### config.mk
export PLATFORM = asap7
export DESIGN_NAME = vol_key_sequencer
export DESIGN_NICKNAME = d
export VERILOG_FILES = /design/src/rtl/vol_key_sequencer.sv
export SDC_FILE = /design/constraint.sdc
export NUM_CORES = 1
export LEC_CHECK = 0
export BUFFER_PORTS_ARGS = -buffer_cell BUFx2_ASAP7_75t_R
export CAP_MARGIN = 15
export CORE_MARGIN = 1
export CORE_UTILIZATION = 61
export CORNER = TC
export CTS_CLUSTER_DIAMETER = 50
export CTS_CLUSTER_SIZE = 16
export DETAILED_ROUTE_END_ITERATION = 16
export GPL_ROUTABILITY_DRIVEN = 0
export PLACE_DENSITY = 0.81
export SLEW_MARGIN = 20
export SYNTH_ARGS = -nofsm -noshare
export SYNTH_HDL_FRONTEND = slang
export SYNTH_SLANG_ARGS = --single-unit
export TNS_END_PERCENT = 1
### constraint.sdc
# times in ps, capacitances in fF
create_clock -name Clk -period 540 [get_ports Clk]
set_input_delay 27 -clock Clk [delete_from_list [all_inputs] [get_ports Clk]]
set_output_delay 27 -clock Clk [all_outputs]
set_load 1 [all_outputs]
### src/rtl/vol_key_sequencer.sv
// vol_key_sequencer: debounced up/down volume keys with auto-repeat and a saturating 4-bit level
module vol_key_sequencer #(
   parameter int DEBOUNCE_CYCLES = 500000,
   parameter int REPEAT_DELAY    = 25000000,
   parameter int REPEAT_RATE     = 5000000,
   parameter int LEVEL_INIT      = 8,
   parameter int LEVEL_MAX       = 15
) (
   input  logic       Clk,
   input  logic       Reset,
   input  logic       Vol_up,
   input  logic       Vol_down,
   output logic [3:0] vol_level,
   output logic       vol_inc,
   output logic       vol_dec,
   output logic       limit_hit,
   output logic       busy
);
   localparam int MAXP = (DEBOUNCE_CYCLES > REPEAT_DELAY)
                       ? ((DEBOUNCE_CYCLES > REPEAT_RATE) ? DEBOUNCE_CYCLES : REPEAT_RATE)
                       : ((REPEAT_DELAY > REPEAT_RATE) ? REPEAT_DELAY : REPEAT_RATE);
   localparam int CW = (MAXP > 2) ? $clog2(MAXP) : 1;
   localparam logic [CW-1:0] DB_END = CW'(DEBOUNCE_CYCLES - 1);
   localparam logic [CW-1:0] RD_END = CW'(REPEAT_DELAY - 1);
   localparam logic [CW-1:0] RR_END = CW'(REPEAT_RATE - 1);
   localparam logic [3:0] LVL_MAX  = 4'(LEVEL_MAX);
   localparam logic [3:0] LVL_INIT = 4'(LEVEL_INIT);
   localparam logic [2:0] IDLE     = 3'd0;
   localparam logic [2:0] PRESS_DB = 3'd1;
   localparam logic [2:0] HOLD     = 3'd2;
   localparam logic [2:0] REPEAT   = 3'd3;
   localparam logic [2:0] REL_DB   = 3'd4;

   logic          up_s1_q, up_s_q, dn_s1_q, dn_s_q;
   logic [2:0]    state_q, state_d;
   logic [CW-1:0] cnt_q, cnt_d;
   logic          dir_q, dir_d;
   logic [3:0]    level_q, level_d;
   logic          inc_q, inc_d, dec_q, dec_d, lim_q, lim_d, busy_q, busy_d;
   logic          held, step;

   // dir_q=1 means the latched key is Vol_down; held = latched key alone is pressed
   assign held = dir_q ? (up_s_q & ~dn_s_q) : (dn_s_q & ~up_s_q);

   // two-flop synchronizers, released (high) while in reset
   always_ff @(posedge Clk or negedge Reset) begin
      if (!Reset) begin
         up_s1_q <= 1'b1;
         up_s_q  <= 1'b1;
         dn_s1_q <= 1'b1;
         dn_s_q  <= 1'b1;
      end else begin
         up_s1_q <= Vol_up;
         up_s_q  <= up_s1_q;
         dn_s1_q <= Vol_down;
         dn_s_q  <= dn_s1_q;
      end
   end

   // key FSM with one shared counter, step decision and saturating level update
   always_comb begin
      state_d = state_q;
      cnt_d   = cnt_q;
      dir_d   = dir_q;
      step    = 1'b0;
      case (state_q)
         IDLE:
            if (up_s_q ^ dn_s_q) begin
               state_d = PRESS_DB;
               dir_d   = up_s_q;
               cnt_d   = '0;
            end
         PRESS_DB:
            if (!held) state_d = IDLE;
            else if (cnt_q == DB_END) begin
               step    = 1'b1;
               state_d = HOLD;
               cnt_d   = '0;
            end else cnt_d = cnt_q + 1'b1;
         HOLD, REPEAT:
            if (!held) begin
               state_d = REL_DB;
               cnt_d   = '0;
            end else if (cnt_q == ((state_q == HOLD) ? RD_END : RR_END)) begin
               step    = 1'b1;
               state_d = REPEAT;
               cnt_d   = '0;
            end else cnt_d = cnt_q + 1'b1;
         REL_DB:
            if (!(up_s_q && dn_s_q)) cnt_d = '0;
            else if (cnt_q == DB_END) state_d = IDLE;
            else cnt_d = cnt_q + 1'b1;
         default: state_d = IDLE;
      endcase
      inc_d   = step && !dir_q && (level_q < LVL_MAX);
      dec_d   = step && dir_q && (level_q != 4'd0);
      lim_d   = step && !inc_d && !dec_d;
      level_d = inc_d ? level_q + 4'd1 : dec_d ? level_q - 4'd1 : level_q;
      busy_d  = state_d != IDLE;
   end

   // FSM state and registered outputs
   always_ff @(posedge Clk or negedge Reset) begin
      if (!Reset) begin
         state_q <= IDLE;
         cnt_q   <= '0;
         dir_q   <= 1'b0;
         level_q <= LVL_INIT;
         inc_q   <= 1'b0;
         dec_q   <= 1'b0;
         lim_q   <= 1'b0;
         busy_q  <= 1'b0;
      end else begin
         state_q <= state_d;
         cnt_q   <= cnt_d;
         dir_q   <= dir_d;
         level_q <= level_d;
         inc_q   <= inc_d;
         dec_q   <= dec_d;
         lim_q   <= lim_d;
         busy_q  <= busy_d;
      end
   end

   assign vol_level = level_q;
   assign vol_inc   = inc_q;
   assign vol_dec   = dec_q;
   assign limit_hit = lim_q;
   assign busy      = busy_q;
endmodule

Yosys cells after proc, flatten, opt, wreduce, memory -nomap -nowiden. Cells that the tools add are included.

Word-level logic and storage cells: 73. Flip-flop bits (word level): 41. Output and inout bits: 8. Bits of input ports: 4.

Equality and inequality tests: 9. Add/sub/neg operators: 3. Mux-type cells: 25. Bitwise operators: 5. $lt $le $gt $ge: 1. Reductions and logical operators: 18.

Operator list (number): $mux W25 (8); $pmux W25 S4 (1); $add A25 B1 Y25 const B (1); $eq A25 B19 Y1 const B (1); $eq A25 B25 Y1 (1); $mux W3 (7); $pmux W3 S4 (1); $mux W4 (2); $reduce_bool A4 Y1 (2); $logic_and A1 B1 Y1 (7); $eq A3 B2 Y1 const B (2); $mux W1 (5); $add A4 B1 Y4 const B (1); $lt A4 B4 Y1 const B (1); $ne A2 B2 Y1 const B (2); $reduce_and A4 Y1 (1); $sub A4 B1 Y4 const B (1); $eq A3 B1 Y1 const B (1); $eq A3 B3 Y1 const B (1); $logic_not A1 Y1 (3); $logic_not A3 Y1 (1); $ne A3 B3 Y1 const B (1); $reduce_bool A3 Y1 (1); $and A1 B1 Y1 (2); other kinds (6) (7).

Logic depth before layout (Yosys ltp). Gate-level depths: netlist of run 1.

Depth after elaboration: 11. Depth in mapped cells: 13. Depth with buffers taken out: 11.

Worst setup path before layout of run 1. No wires, ideal clock.

Path kind: reg2reg. Start point: register cnt_q[2]. End point: register level_q[2], in the netlist vol_level[2]. Required time: 531.4 ps. Data arrival time: 440.3 ps. Setup slack: 91.0 ps. Stages on the path, launching flop included: 13. Clock period less this slack: 449.0 ps. Setup time: 8.6 ps. Path buffers: 1. Cells stage by stage: DFFASRHQNx1 -> OR5x2 -> OR4x2 -> OR4x1 -> NOR2x1 -> OA211x2 -> BUFx2 -> AND3x4 -> FAx1 -> INVx1 -> AND3x1 -> AO21x1 -> XNOR2x2.

Word-level cells in the longest chain between the ends: 7. Elaborated cells on any way between the ends: 13. Classes of those cells: eq/ne (2); mux (6); reduce/logical (5).

Ends and longest elaborated chain: start: declaration (RTL line 36) `logic [CW-1:0] cnt_q, cnt_d;`; start signal: assignment (RTL line 115) `cnt_q <= cnt_d;`; $eq A25 B25 Y1 / $eq A25 B19 Y1 (equally long branches) (RTL line 84, 75); $mux W1 (on tied branches) (RTL line 84, 75); $mux W1 (on tied branches) (RTL line 81, 74); $pmux W1 S2 * (RTL line 66) `case (state_q)`; $logic_and A1 B1 Y1 * (2 in a row) (RTL line 95) `inc_d = step && !dir_q && (level_q < LVL_MAX);`; net inc_d (RTL line 39) `logic inc_q, inc_d, dec_q, dec_d, lim_q, lim_d, busy_q, busy_d;`; $mux W4 / $reduce_bool A2 Y1 (equally long branches); end signal: assignment (RTL line 117) `level_q <= level_d;`; end: declaration (RTL line 38) `logic [3:0] level_q, level_d;`.

The timed path passes the listed nets; every way through them passes the cells marked *. A chain may end at the register's enable or synchronous reset.

Worst setup path in the final report of run 1.
Start point: register cnt_q[0]. End point: register cnt_q[20].

Word-level cells in the longest chain between the ends: 4. Elaborated cells on any way between the ends: 12. Classes of those cells: add/sub (1); eq/ne (3); mux (7); reduce/logical (1).

Ends and longest elaborated chain (RTL line): $add A25 B1 Y25, or another cell as far along (79, 88, 92); $mux W25 (on tied branches) (91, 75, 84); $mux W25 (on tied branches) (90, 74, 81); $pmux W25 S4 (66).

Several ways; a longest one is shown, not always the timed one. The select of a mux whose other input is x is not followed.

==> impl_metrics.yaml, run 1 <==
status:
  status: "completed"
placed_design:
  port_buffers: 11
  hpwlAfterDp_um: 388
  dp_cells: 321
  place_area_um2: 36.9
  place_ws_ps: 77.1
global_routing:
  grt_max_degree: 42
  grtUsageTotal_pct: 8.36
  grt_pass1_vias: 2089
  overflow: 0
  grt_pass1_wl_um: 964
floorplanning:
  fp-row-count: 27
  start_util_pct: 63.2
  fp.dieArea_um2: 89.8
  io_pins: 12
  die_y_um: 9.48
  coreArea_um2: 53.9
  die_x_um: 9.48
clock_tree:
  clkSinkCount: 41
  numCtsBuffers: 5
  path_clk_slew_ps: 36
  cts_tree: "built"
  clock_latency_ps: 54
  cts_root_buffer: "BUFx2"
  h-tree-depth: 2
  clock_path_buffers: 2
timing:
  slew_headroom_pct: 41.5
  finalHoldViolCount: 0
  timing.setup.tns_ps: 0
  setup_viol: 0
  hold_ws_ps: 2.53
  worstMarginPinSlew_ps: 187
  timing.fmax_mhz: 2120
  rsz0062_at_grt: "false"
  fin_ws_ps: 67.3
  fin_crit_sh_pct: 87.5
  fin_skew_ps: 4.95
  fin_crit_ps: 473
  finalMaxSlewViolations: 0
final_layout:
  finalNonFillerCells: 335
  drive_above_1_share_pct: 27.0
  syn_to_final_growth_pct: 11.6
  diodes: 0
  nNetsFinal: 285
  nFillCells: 312
  register_area_um2: 15.5
  finalInstanceArea_um2: 38.1
  multi_input_area_um2: 16.1
synth:
  ys_warn_count: 1
  yosys.area_share.simple_pct: 21.6
  synth_compound_area_share_pct: 22.1
  synth_flop_cell: "DFFASRHQNx1"
  synth-seq-cells: 41
  synthesis.area_um2: 34.1
  synth_cells: 232
  yosysUniqueCellTypes: 38
  synthArstFlopShare_pct: 100
  synth.avg_cell_area_um2: 0.147
  synth-adder-area-share_pct: 0.599
  synth_comb_area_leader: "compound AO/OA/AOI/OAI gates"
  synth_xor_area_share_pct: 2.86
  yosysSeqAreaShare_pct: 45.6
worst_hold_path:
  hp-class: "input pin to asynchronous set/reset pin"
power_and_ir_drop:
  pwr_density_cell_nw_per_um2: 3890
  ir_worst_vdd_uv: 1360
  leakage_uw: 0.0270
detailed_routing:
  drt_pass1_iterations: 4
  drtIter0Drc: 46
  postRouteWirelength_um: 552
  vias_per_cell: 6.87
  drc: 0
  via_count: 2302
  antenna_left: 0
  wire_per_inst_um: 1.65
setup_path:
  cp.arrival_ps: 509
  crit_type: "flop to flop"
  crit_chain: "OR5x2, OR4x2, OR4x1, AO22x1, AOI22x1, AND2x2, OA211x2"
  r2r_start: "cnt_q[0]"
  critPathCaptureType: "flop"
  critPathMaxStageDelay_ps: 91
  reg2reg_slack_ps: 67
  worstReg2RegEnd: "cnt_q[20]"
  path_buf_inv: 0
  worstSetupStartpoint: "cnt_q[0]"
  critical-path-top-delay-family: "simple AND/OR/NAND/NOR gates"
  cpMaxStageDelayCell: "AND2x2"
  worstPathRequired_ps: 576
  path_max_fanout: 39
  path_depth: 7
  critPathLaunchType: "flop"
  ff2ff_path_depth: 7
flow_run:
  cap_viol_max_count: 0
worst max path at each step:
stage	end
global route	cnt_q[0]
finish	cnt_q[20]
detailed placement	cnt_q[0]
floorplan	vol_level[2]
CTS	cnt_q[0]
global placement	cnt_q[0]
final cells by class:
class                   count  share of cell area [%]
multi-input cells         148                    42.3
flip-flops and latches     41                    40.8
tie cells                  41                    4.71
well taps                  54                    4.14
repair buffers             17                    3.26
inverters                  26                    2.99
clock buffers               7                    1.61
clock inverters             1                   0.192
kinds of logic (layout without fill, tap and decap cells):
kind of cell             Yosys count  in the layout
AO/OA/AOI/OAI                     66             66
XOR/XNOR                           6              6
adder cells (fa/ha/maj)            1              1
buffers and inverters             42             51
flip-flops                        41             41
other                              1             41
AND/OR/NAND/NOR                   75             75
layout by cell type, fill, tap and decap left out:
cell,Yosys,layout
NAND2x1,4,4
AOI21x1,4,4
AOI211x1,1,1
AO22x1,1,1
AND5x1,2,2
DFFASRHQNx1,41,41
OR5x2,1,1
AND3x4,1,1
AO32x1,1,1
OR4x2,3,3
OA211x2,21,21
OAI21x1,24,24
AO21x1,9,9
XNOR2x1,1,1
OR2x2,7,7
FAx1,1,1
INVx1,26,26
BUFx2,11,23
OAI22x1,1,1
XOR2x2,3,3
OR3x1,14,14
NOR2x2,1,1
AND3x1,8,8
AO21x2,1,1
XNOR2x2,2,2
AND4x1,5,5
INVx3,0,1
NOR2x1,8,8
OR5x1,3,3
OR4x1,8,8
TIEHIx1,1,41
AND2x2,7,7
OR2x6,1,1
OR3x2,1,1
AOI22x1,1,1
BUFx8,0,1
NOR3x1,1,1
OA21x2,2,2
synth_stat cells, drive strengths merged (2+ instances only):
| cell type | count | area share, % |
|---|---|---|
| DFFASRHQN | 41 | 46 |
| OR3 | 15 | 3.9 |
| OR2 | 8 | 2.3 |
| NAND2 | 4 | 1.0 |
| OR4 | 11 | 3.4 |
| AOI21 | 4 | 1.4 |
| AND5 | 2 | 0.68 |
| OAI21 | 24 | 8.2 |
| AND4 | 5 | 1.5 |
| AND2 | 7 | 1.8 |
| AND3 | 9 | 2.7 |
| OR5 | 4 | 1.4 |
| INV | 26 | 3.3 |
| AO21 | 10 | 2.6 |
| NOR2 | 9 | 2.5 |
| XNOR2 | 3 | 1.5 |
| BUF | 16 | 3.8 |
| OA21 | 2 | 0.60 |
| OA211 | 21 | 7.2 |
| XOR2 | 3 | 1.4 |
sequential cells by signal, summed over array words and instances, names as in the netlist:
register,count
cnt_q,25
vol_level,4
state_q,3
busy,1
dir_q,1
dn_s1_q,1
dn_s_q,1
limit_hit,1
up_s1_q,1
up_s_q,1
vol_dec,1
vol_inc,1
per-stage QoR:
stage          util [%]  power, µW
2_1_floorplan         -        100
3_3_place_gp       68.5        102
3_5_place_dp       68.5        103
4_1_cts            70.6        149
5_1_grt            70.6        154
6_report           70.6        148
what timing repair did:
action | 4_1_cts | 5_1_grt
gates resized for setup | 0 | 0
hold buffers | 6 | 0
hold endpoints to repair | 2 | 0
setup endpoints to repair | 0 | 0
setup buffers | 0 | 0
power by group:
part	internal, µW	leakage, µW	total (µW)	switching, µW
sequential	61.0	0.00605	67.9	6.85
clock	18.2	0.000725	46.4	28.2
combinational	12.7	0.0202	33.9	21.1
total	91.9	0.0270	148	56.2
layer usage:
| layer | routed length (µm) | up-vias | GRT usage (%) |
|---|---|---|---|
| M1 | - | 871 | - |
| M2 | 204 | 1271 | 20.1 |
| M3 | 284 | 142 | 16.5 |
| M4 | 52 | 18 | 1.99 |
| M5 | 11 | 0 | 2.42 |
| M6 | 0 | 0 | 0 |
| M7 | 0 | - | 0 |
No activity file was read; power rests on OpenSTA's default activity.
==> inputs of run 2 (changes only) <==
- BUFFER_PORTS_ARGS: -buffer_cell BUFx2_ASAP7_75t_R -> -buffer_cell BUFx4_ASAP7_75t_R
==> impl_metrics.yaml, run 2 (synthesized netlist as in run 1, its figures left out) <==
final_layout:
  diodes: 0
  multi_input_area_um2: 16.1
  nNetsFinal: 286
  largest_reg_flops: 25
  regMostFlops: "cnt_q"
  finalInstanceArea_um2: 38.6
  layout_common_cells: "41 x DFFASRHQNx1, 41 x TIEHIx1, 26 x INVx1"
  syn_to_final_growth_pct: 13.3
  register_area_um2: 15.5
  nFillCells: 297
  drive_above_1_share_pct: 27.3
power_and_ir_drop:
  p_sw_uw: 57.7
  switching_share_pct: 36.6
  power_frac_comb_pct: 21.8
  seqPwrFrac_pct: 42.9
  p_int_uw: 100
  clkPwrFrac_pct: 35.3
  ir_worst_vdd_uv: 1240
  leakage_uw: 0.0283
  pwr_density_cell_nw_per_um2: 4080
  p_total_uw: 158
setup_path:
  worstReg2RegEnd: "cnt_q[0]"
  reg2reg_slack_ps: 67
  ff2ff_path_depth: 8
  critPathMaxStageDelay_ps: 83
  path_common_cell: "AND2x2"
  worstSetupEndpoint: "cnt_q[0]"
  path_max_fanout: 39
  critPathCaptureType: "flop"
  worstPathRequired_ps: 578
  cpMaxStageDelayCell: "AND2x2"
  cp.arrival_ps: 510
  crit_type: "flop to flop"
  worstSetupStartpoint: "cnt_q[2]"
  crit_chain: "OR5x2, OR4x2, OR4x1, OAI21x1, AOI21x1, AND2x2, XOR2x2, AND2x2"
  r2r_start: "cnt_q[2]"
  critPathLaunchType: "flop"
global_routing:
  grt_use_m3_pct: 16.0
  overflow: 0
  grt_max_degree: 40
  grtUsageTotal_pct: 8.02
  grt_pass1_vias: 2102
  grt_util_m4_pct: 2.04
  grt.busiest_layer: "M2"
  grt_pass1_wl_um: 934
  grtUsagem2_pct: 19.1
detailed_routing:
  drc: 0
  antenna_left: 0
  drtIter0Drc: 33
  wire_per_inst_um: 1.64
  postRouteWirelength_um: 552
  via_count: 2341
  drt_pass1_iterations: 4
  vias_per_cell: 6.97
worst_hold_path:
  hp-class: "input pin to flop"
placed_design:
  port_buffers: 11
  hpwlAfterDp_um: 391
  place_ws_ps: 79.7
  place_area_um2: 37.3
floorplanning:
  start_util_pct: 63.2
  fp-row-count: 27
  die_y_um: 9.48
  io_pins: 12
  coreArea_um2: 53.9
  fp.dieArea_um2: 89.8
  die_x_um: 9.48
clock_tree:
  clock_latency_ps: 55
  cts_tree: "built"
  cts.repair.resized: 0
  numCtsBuffers: 5
  clock_path_buffers: 2
  h-tree-depth: 2
  cts_root_buffer: "BUFx2"
  path_clk_slew_ps: 39
  clkSinkCount: 41
timing:
  finalHoldViolCount: 0
  timing.fmax_mhz: 2120
  fin_crit_sh_pct: 87.5
  fin_skew_ps: 5.68
  slew_headroom_pct: 45.2
  rsz0062_at_grt: "false"
  timing.setup.tns_ps: 0
  worstMarginPinSlew_ps: 175
  finalMaxSlewViolations: 0
  fin_ws_ps: 67.5
  fin_crit_ps: 473
  setup_viol: 0
status:
  status: "completed"
flow_run:
  cap_viol_max_count: 0
-- run 2: cell types whose count changed in the layout (fill, tap and decap cells not counted), sizes merged --
| cell | previous run | this run |
|---|---|---|
| BUF | 24 | 25 |
-- run 2: worst max-delay path: cells and delay by family, from the launching register on --
kind            cells  cell delay, ps
simple gates        5             274
flops               1              79
xor+xnor            1              58
compound gates      2              35
-- run 2: worst min-delay path by stage --
stage	startpoint	depth (start not counted)	endpoint
after floorplan	Reset	0	dn_s1_q
after global routing	Vol_up	3	up_s1_q
after CTS	Vol_up	3	up_s1_q
final	Vol_down	3	dn_s1_q
after global placement	Vol_up	1	up_s1_q
after detailed placement	Vol_down	1	dn_s1_q
-- run 2: area by class of cell --
class / instances / area share, %
Multi-Input combinational cell: 148 / 41.6
Sequential cell: 41 / 40.2
Tie cell: 41 / 4.64
Timing Repair Buffer: 18 / 4.23
Tap cell: 54 / 4.08
Inverter: 26 / 2.94
Clock buffer: 7 / 2.00
Clock inverter: 1 / 0.227
-- run 2: stage by stage --
stage / hold WS, ps / std cells / util (%)
final: 6.60 / 336 / 71.6
after floorplan: 0.332 / 272 / -
after global placement: 39.5 / 321 / 69.1
after detailed placement: 39.6 / 321 / 69.1
after global routing: 4.28 / 336 / 71.6
after CTS: 5.99 / 336 / 71.6
-- run 2: what timing repair did --
| item | CTS | global route |
|---|---|---|
| hold buffers | 7 | 0 |
| setup buffers | 0 | 0 |
| hold endpoints to repair | 43 | 0 |
-- run 2: routing by layer --
layer  wire length, µm  vias to the layer above
M7                   0                        -
M6                   0                        0
M5                  11                        0
M4                  53                       14
M3                 279                      154
M2                 207                     1299
M1                   -                      874
-- run 2: power by group through the flow --
stage	Combinational, µW	Sequential (µW)	Clock (µW)
global route	36.1	68.2	58.7
floorplan	32.2	68.0	0
finish	34.4	67.7	55.6
CTS	34.3	67.7	56.5
global placement	33.2	69.6	0
detailed placement	33.3	69.9	0
==> inputs of run 3 (changes only) <==
- ABC_AREA: not set -> 1
- CORE_UTILIZATION: 61 -> 63
- PLACE_DENSITY: 0.81 -> 0.83
- clock period: 540 -> 521 ps (I/O delays scaled with it)
==> impl_metrics.yaml, run 3 <==
timing:
  slew_headroom_pct: 53.9
  finalHoldViolCount: 0
  setup_viol: 0
  fin_skew_ps: 5.61
  hold_ws_ps: 6.15
  fin_crit_ps: 427
  timing.setup.tns_ps: 0
  fin_crit_sh_pct: 81.9
  rsz0062_at_grt: "false"
  worstMarginPinSlew_ps: 147
  timing.fmax_mhz: 2340
  finalMaxSlewViolations: 0
clock_tree:
  clock_latency_ps: 55
  cts_tree: "built"
  numCtsBuffers: 5
  cts_root_buffer: "BUFx2"
  clkSinkCount: 41
  clock_path_buffers: 2
  path_clk_slew_ps: 37
  h-tree-depth: 2
setup_path:
  cp.arrival_ps: 466
  reg2reg_slack_ps: 94
  worstSetupStartpoint: "state_q[2]"
  worstReg2RegEnd: "vol_level[2]"
  path_max_fanout: 6
  worstPathRequired_ps: 560
  ff2ff_path_depth: 15
  critPathLaunchType: "flop"
  worstSetupEndpoint: "vol_level[2]"
  crit_type: "flop to flop"
  r2r_start: "state_q[2]"
  critPathCaptureType: "flop"
global_routing:
  grt_max_degree: 42
  grtUsageTotal_pct: 9.19
  overflow: 0
  grt_util_m4_pct: 1.94
  grt_use_m3_pct: 20.9
  grt.busiest_layer: "M3"
  grtUsagem2_pct: 19.8
  grt_pass1_wl_mm: 1.37
  grt_pass1_vias: 3029
synth:
  synthArstFlopShare_pct: 100
  synth_flop_cell: "DFFASRHQNx1"
  synthTopCellsByCount: "56 x INVx1, 41 x DFFASRHQNx1, 39 x NAND2x1, 33 x NAND3x1, 32 x NOR2x1"
  synth_cells: 363
  synth.avg_cell_area_um2: 0.133
  synth-seq-cells: 41
  synthesis.area_um2: 48.2
  ys_warn_count: 1
  synthTopCellsByArea: "DFFASRHQNx1 32%, NAND3x1 11%, OAI21x1 7.3%"
  yosysSeqAreaShare_pct: 32.2
  yosysTopAreaCellShare_pct: 32.2
  yosysUniqueCellTypes: 32
  yosysMostFrequentCell: "INVx1"
  yosysTopAreaCell: "DFFASRHQNx1"
final_layout:
  nFillCells: 428
  utilization_pct: 70.3
  register_area_um2: 15.5
  diodes: 0
  final_common_cell: "INVx1"
  largest_reg_flops: 25
  drive_above_1_share_pct: 18.7
  layout_common_cells: "56 x INVx1, 41 x DFFASRHQNx1, 41 x TIEHIx1"
  multi_input_area_um2: 28.4
  regMostFlops: "cnt_q"
  syn_to_final_growth_pct: 9.40
  nNetsFinal: 421
  finalNonFillerCells: 481
power_and_ir_drop:
  ir_worst_vdd_uv: 1090
  p_total_uw: 145
  leakage_uw: 0.0407
  pwr_density_cell_nw_per_um2: 2740
detailed_routing:
  vias_per_cell: 6.42
  drc: 0
  drt_pass1_iterations: 2
  postRouteWirelength_um: 799
  antenna_left: 0
  wire_per_inst_um: 1.66
  drtIter0Drc: 56
  via_count: 3087
floorplanning:
  coreArea_um2: 75.1
  io_pins: 12
  fp-row-count: 32
  fp.dieArea_um2: 116
  start_util_pct: 64.2
  die_x_um: 10.8
  die_y_um: 10.8
placed_design:
  hpwlAfterDp_um: 594
  port_buffers: 11
  dp_cells: 467
flow_run:
  cap_viol_max_count: 0
worst_hold_path:
  hp-class: "input pin to flop"
status:
  status: "completed"
==> run 3: stage by stage <==
| step | area, µm² | setup slack (ps) |
|---|---|---|
| after CTS | 52.7 | 93.3 |
| after global routing | 52.8 | 75.5 |
| final | 52.8 | 94.5 |
| after floorplan | 50.0 | 126 |
| after global placement | 51.7 | 112 |
| after detailed placement | 51.7 | 102 |
==> run 3: worst min-delay path by stage <==
stage	from	to	slack, ps	depth (start not counted)
floorplan	Reset	dn_s1_q	-0.6	0
global placement	Vol_down	dn_s1_q	39	1
detailed placement	Vol_up	up_s1_q	39	1
CTS	Reset	cnt_q[18]	0.7	2
global route	Vol_up	up_s1_q	1	3
finish	Vol_up	up_s1_q	6	3
==> run 3: routing by layer <==
layer	up-vias	routed length [µm]
M1	1221	-
M2	1728	283
M3	129	441
M4	9	59
M5	0	15
M6	0	0
M7	-	0
==> run 3: worst max-delay path: stages (launching register included) <==
cell	delay [ps]
DFFASRHQNx1	83
INVx1	24
NOR2x1	29
NAND2x1	28
NOR2x1	16
AOI21x1	16
NOR3x1	23
AOI21x1	20
NOR2x1	23
NAND2x1	20
INVx1	17
FAx1	34
INVx1	17
NAND2x1	17
NAND2x1	11
XOR2x2	33
==> run 3: timing repair <==
action / in CTS / in global routing
resized for setup: 0 / 0
hold buffers: 5 / 1
endpoints found under the hold margin: 38 / 14
setup buffers: 0 / 0
==> run 3: cell type report <==
class,count,share of cell area (%)
clock inverters,1,0.138
tie cells,41,3.40
flip-flops and latches,41,29.4
multi-input cells,248,53.8
well taps,64,3.54
repair buffers,20,3.45
inverters,59,5.08
clock buffers,7,1.16
==> run 3: cells by family (layout without fill, tap and decap cells) <==
family / count (synthesis) / in the layout / synth area share [%]
and+or+nand+nor: 157 / 157 / 36.1
buffers and inverters: 73 / 87 / 8.85
AOI/OAI and AO/OA: 68 / 68 / 15.0
DFF: 41 / 41 / 32.2
xor gates and xnor gates: 22 / 22 / 7.31
adders and majority gates: 1 / 1 / 0.423
other: 1 / 41 / 0.0907
==> run 3: power by group <==
group	switching [µW]	total, µW	internal, µW
Combinational	24.6	34.4	9.79
Clock	30.1	49.0	18.9
Sequential	3.07	61.2	58.1
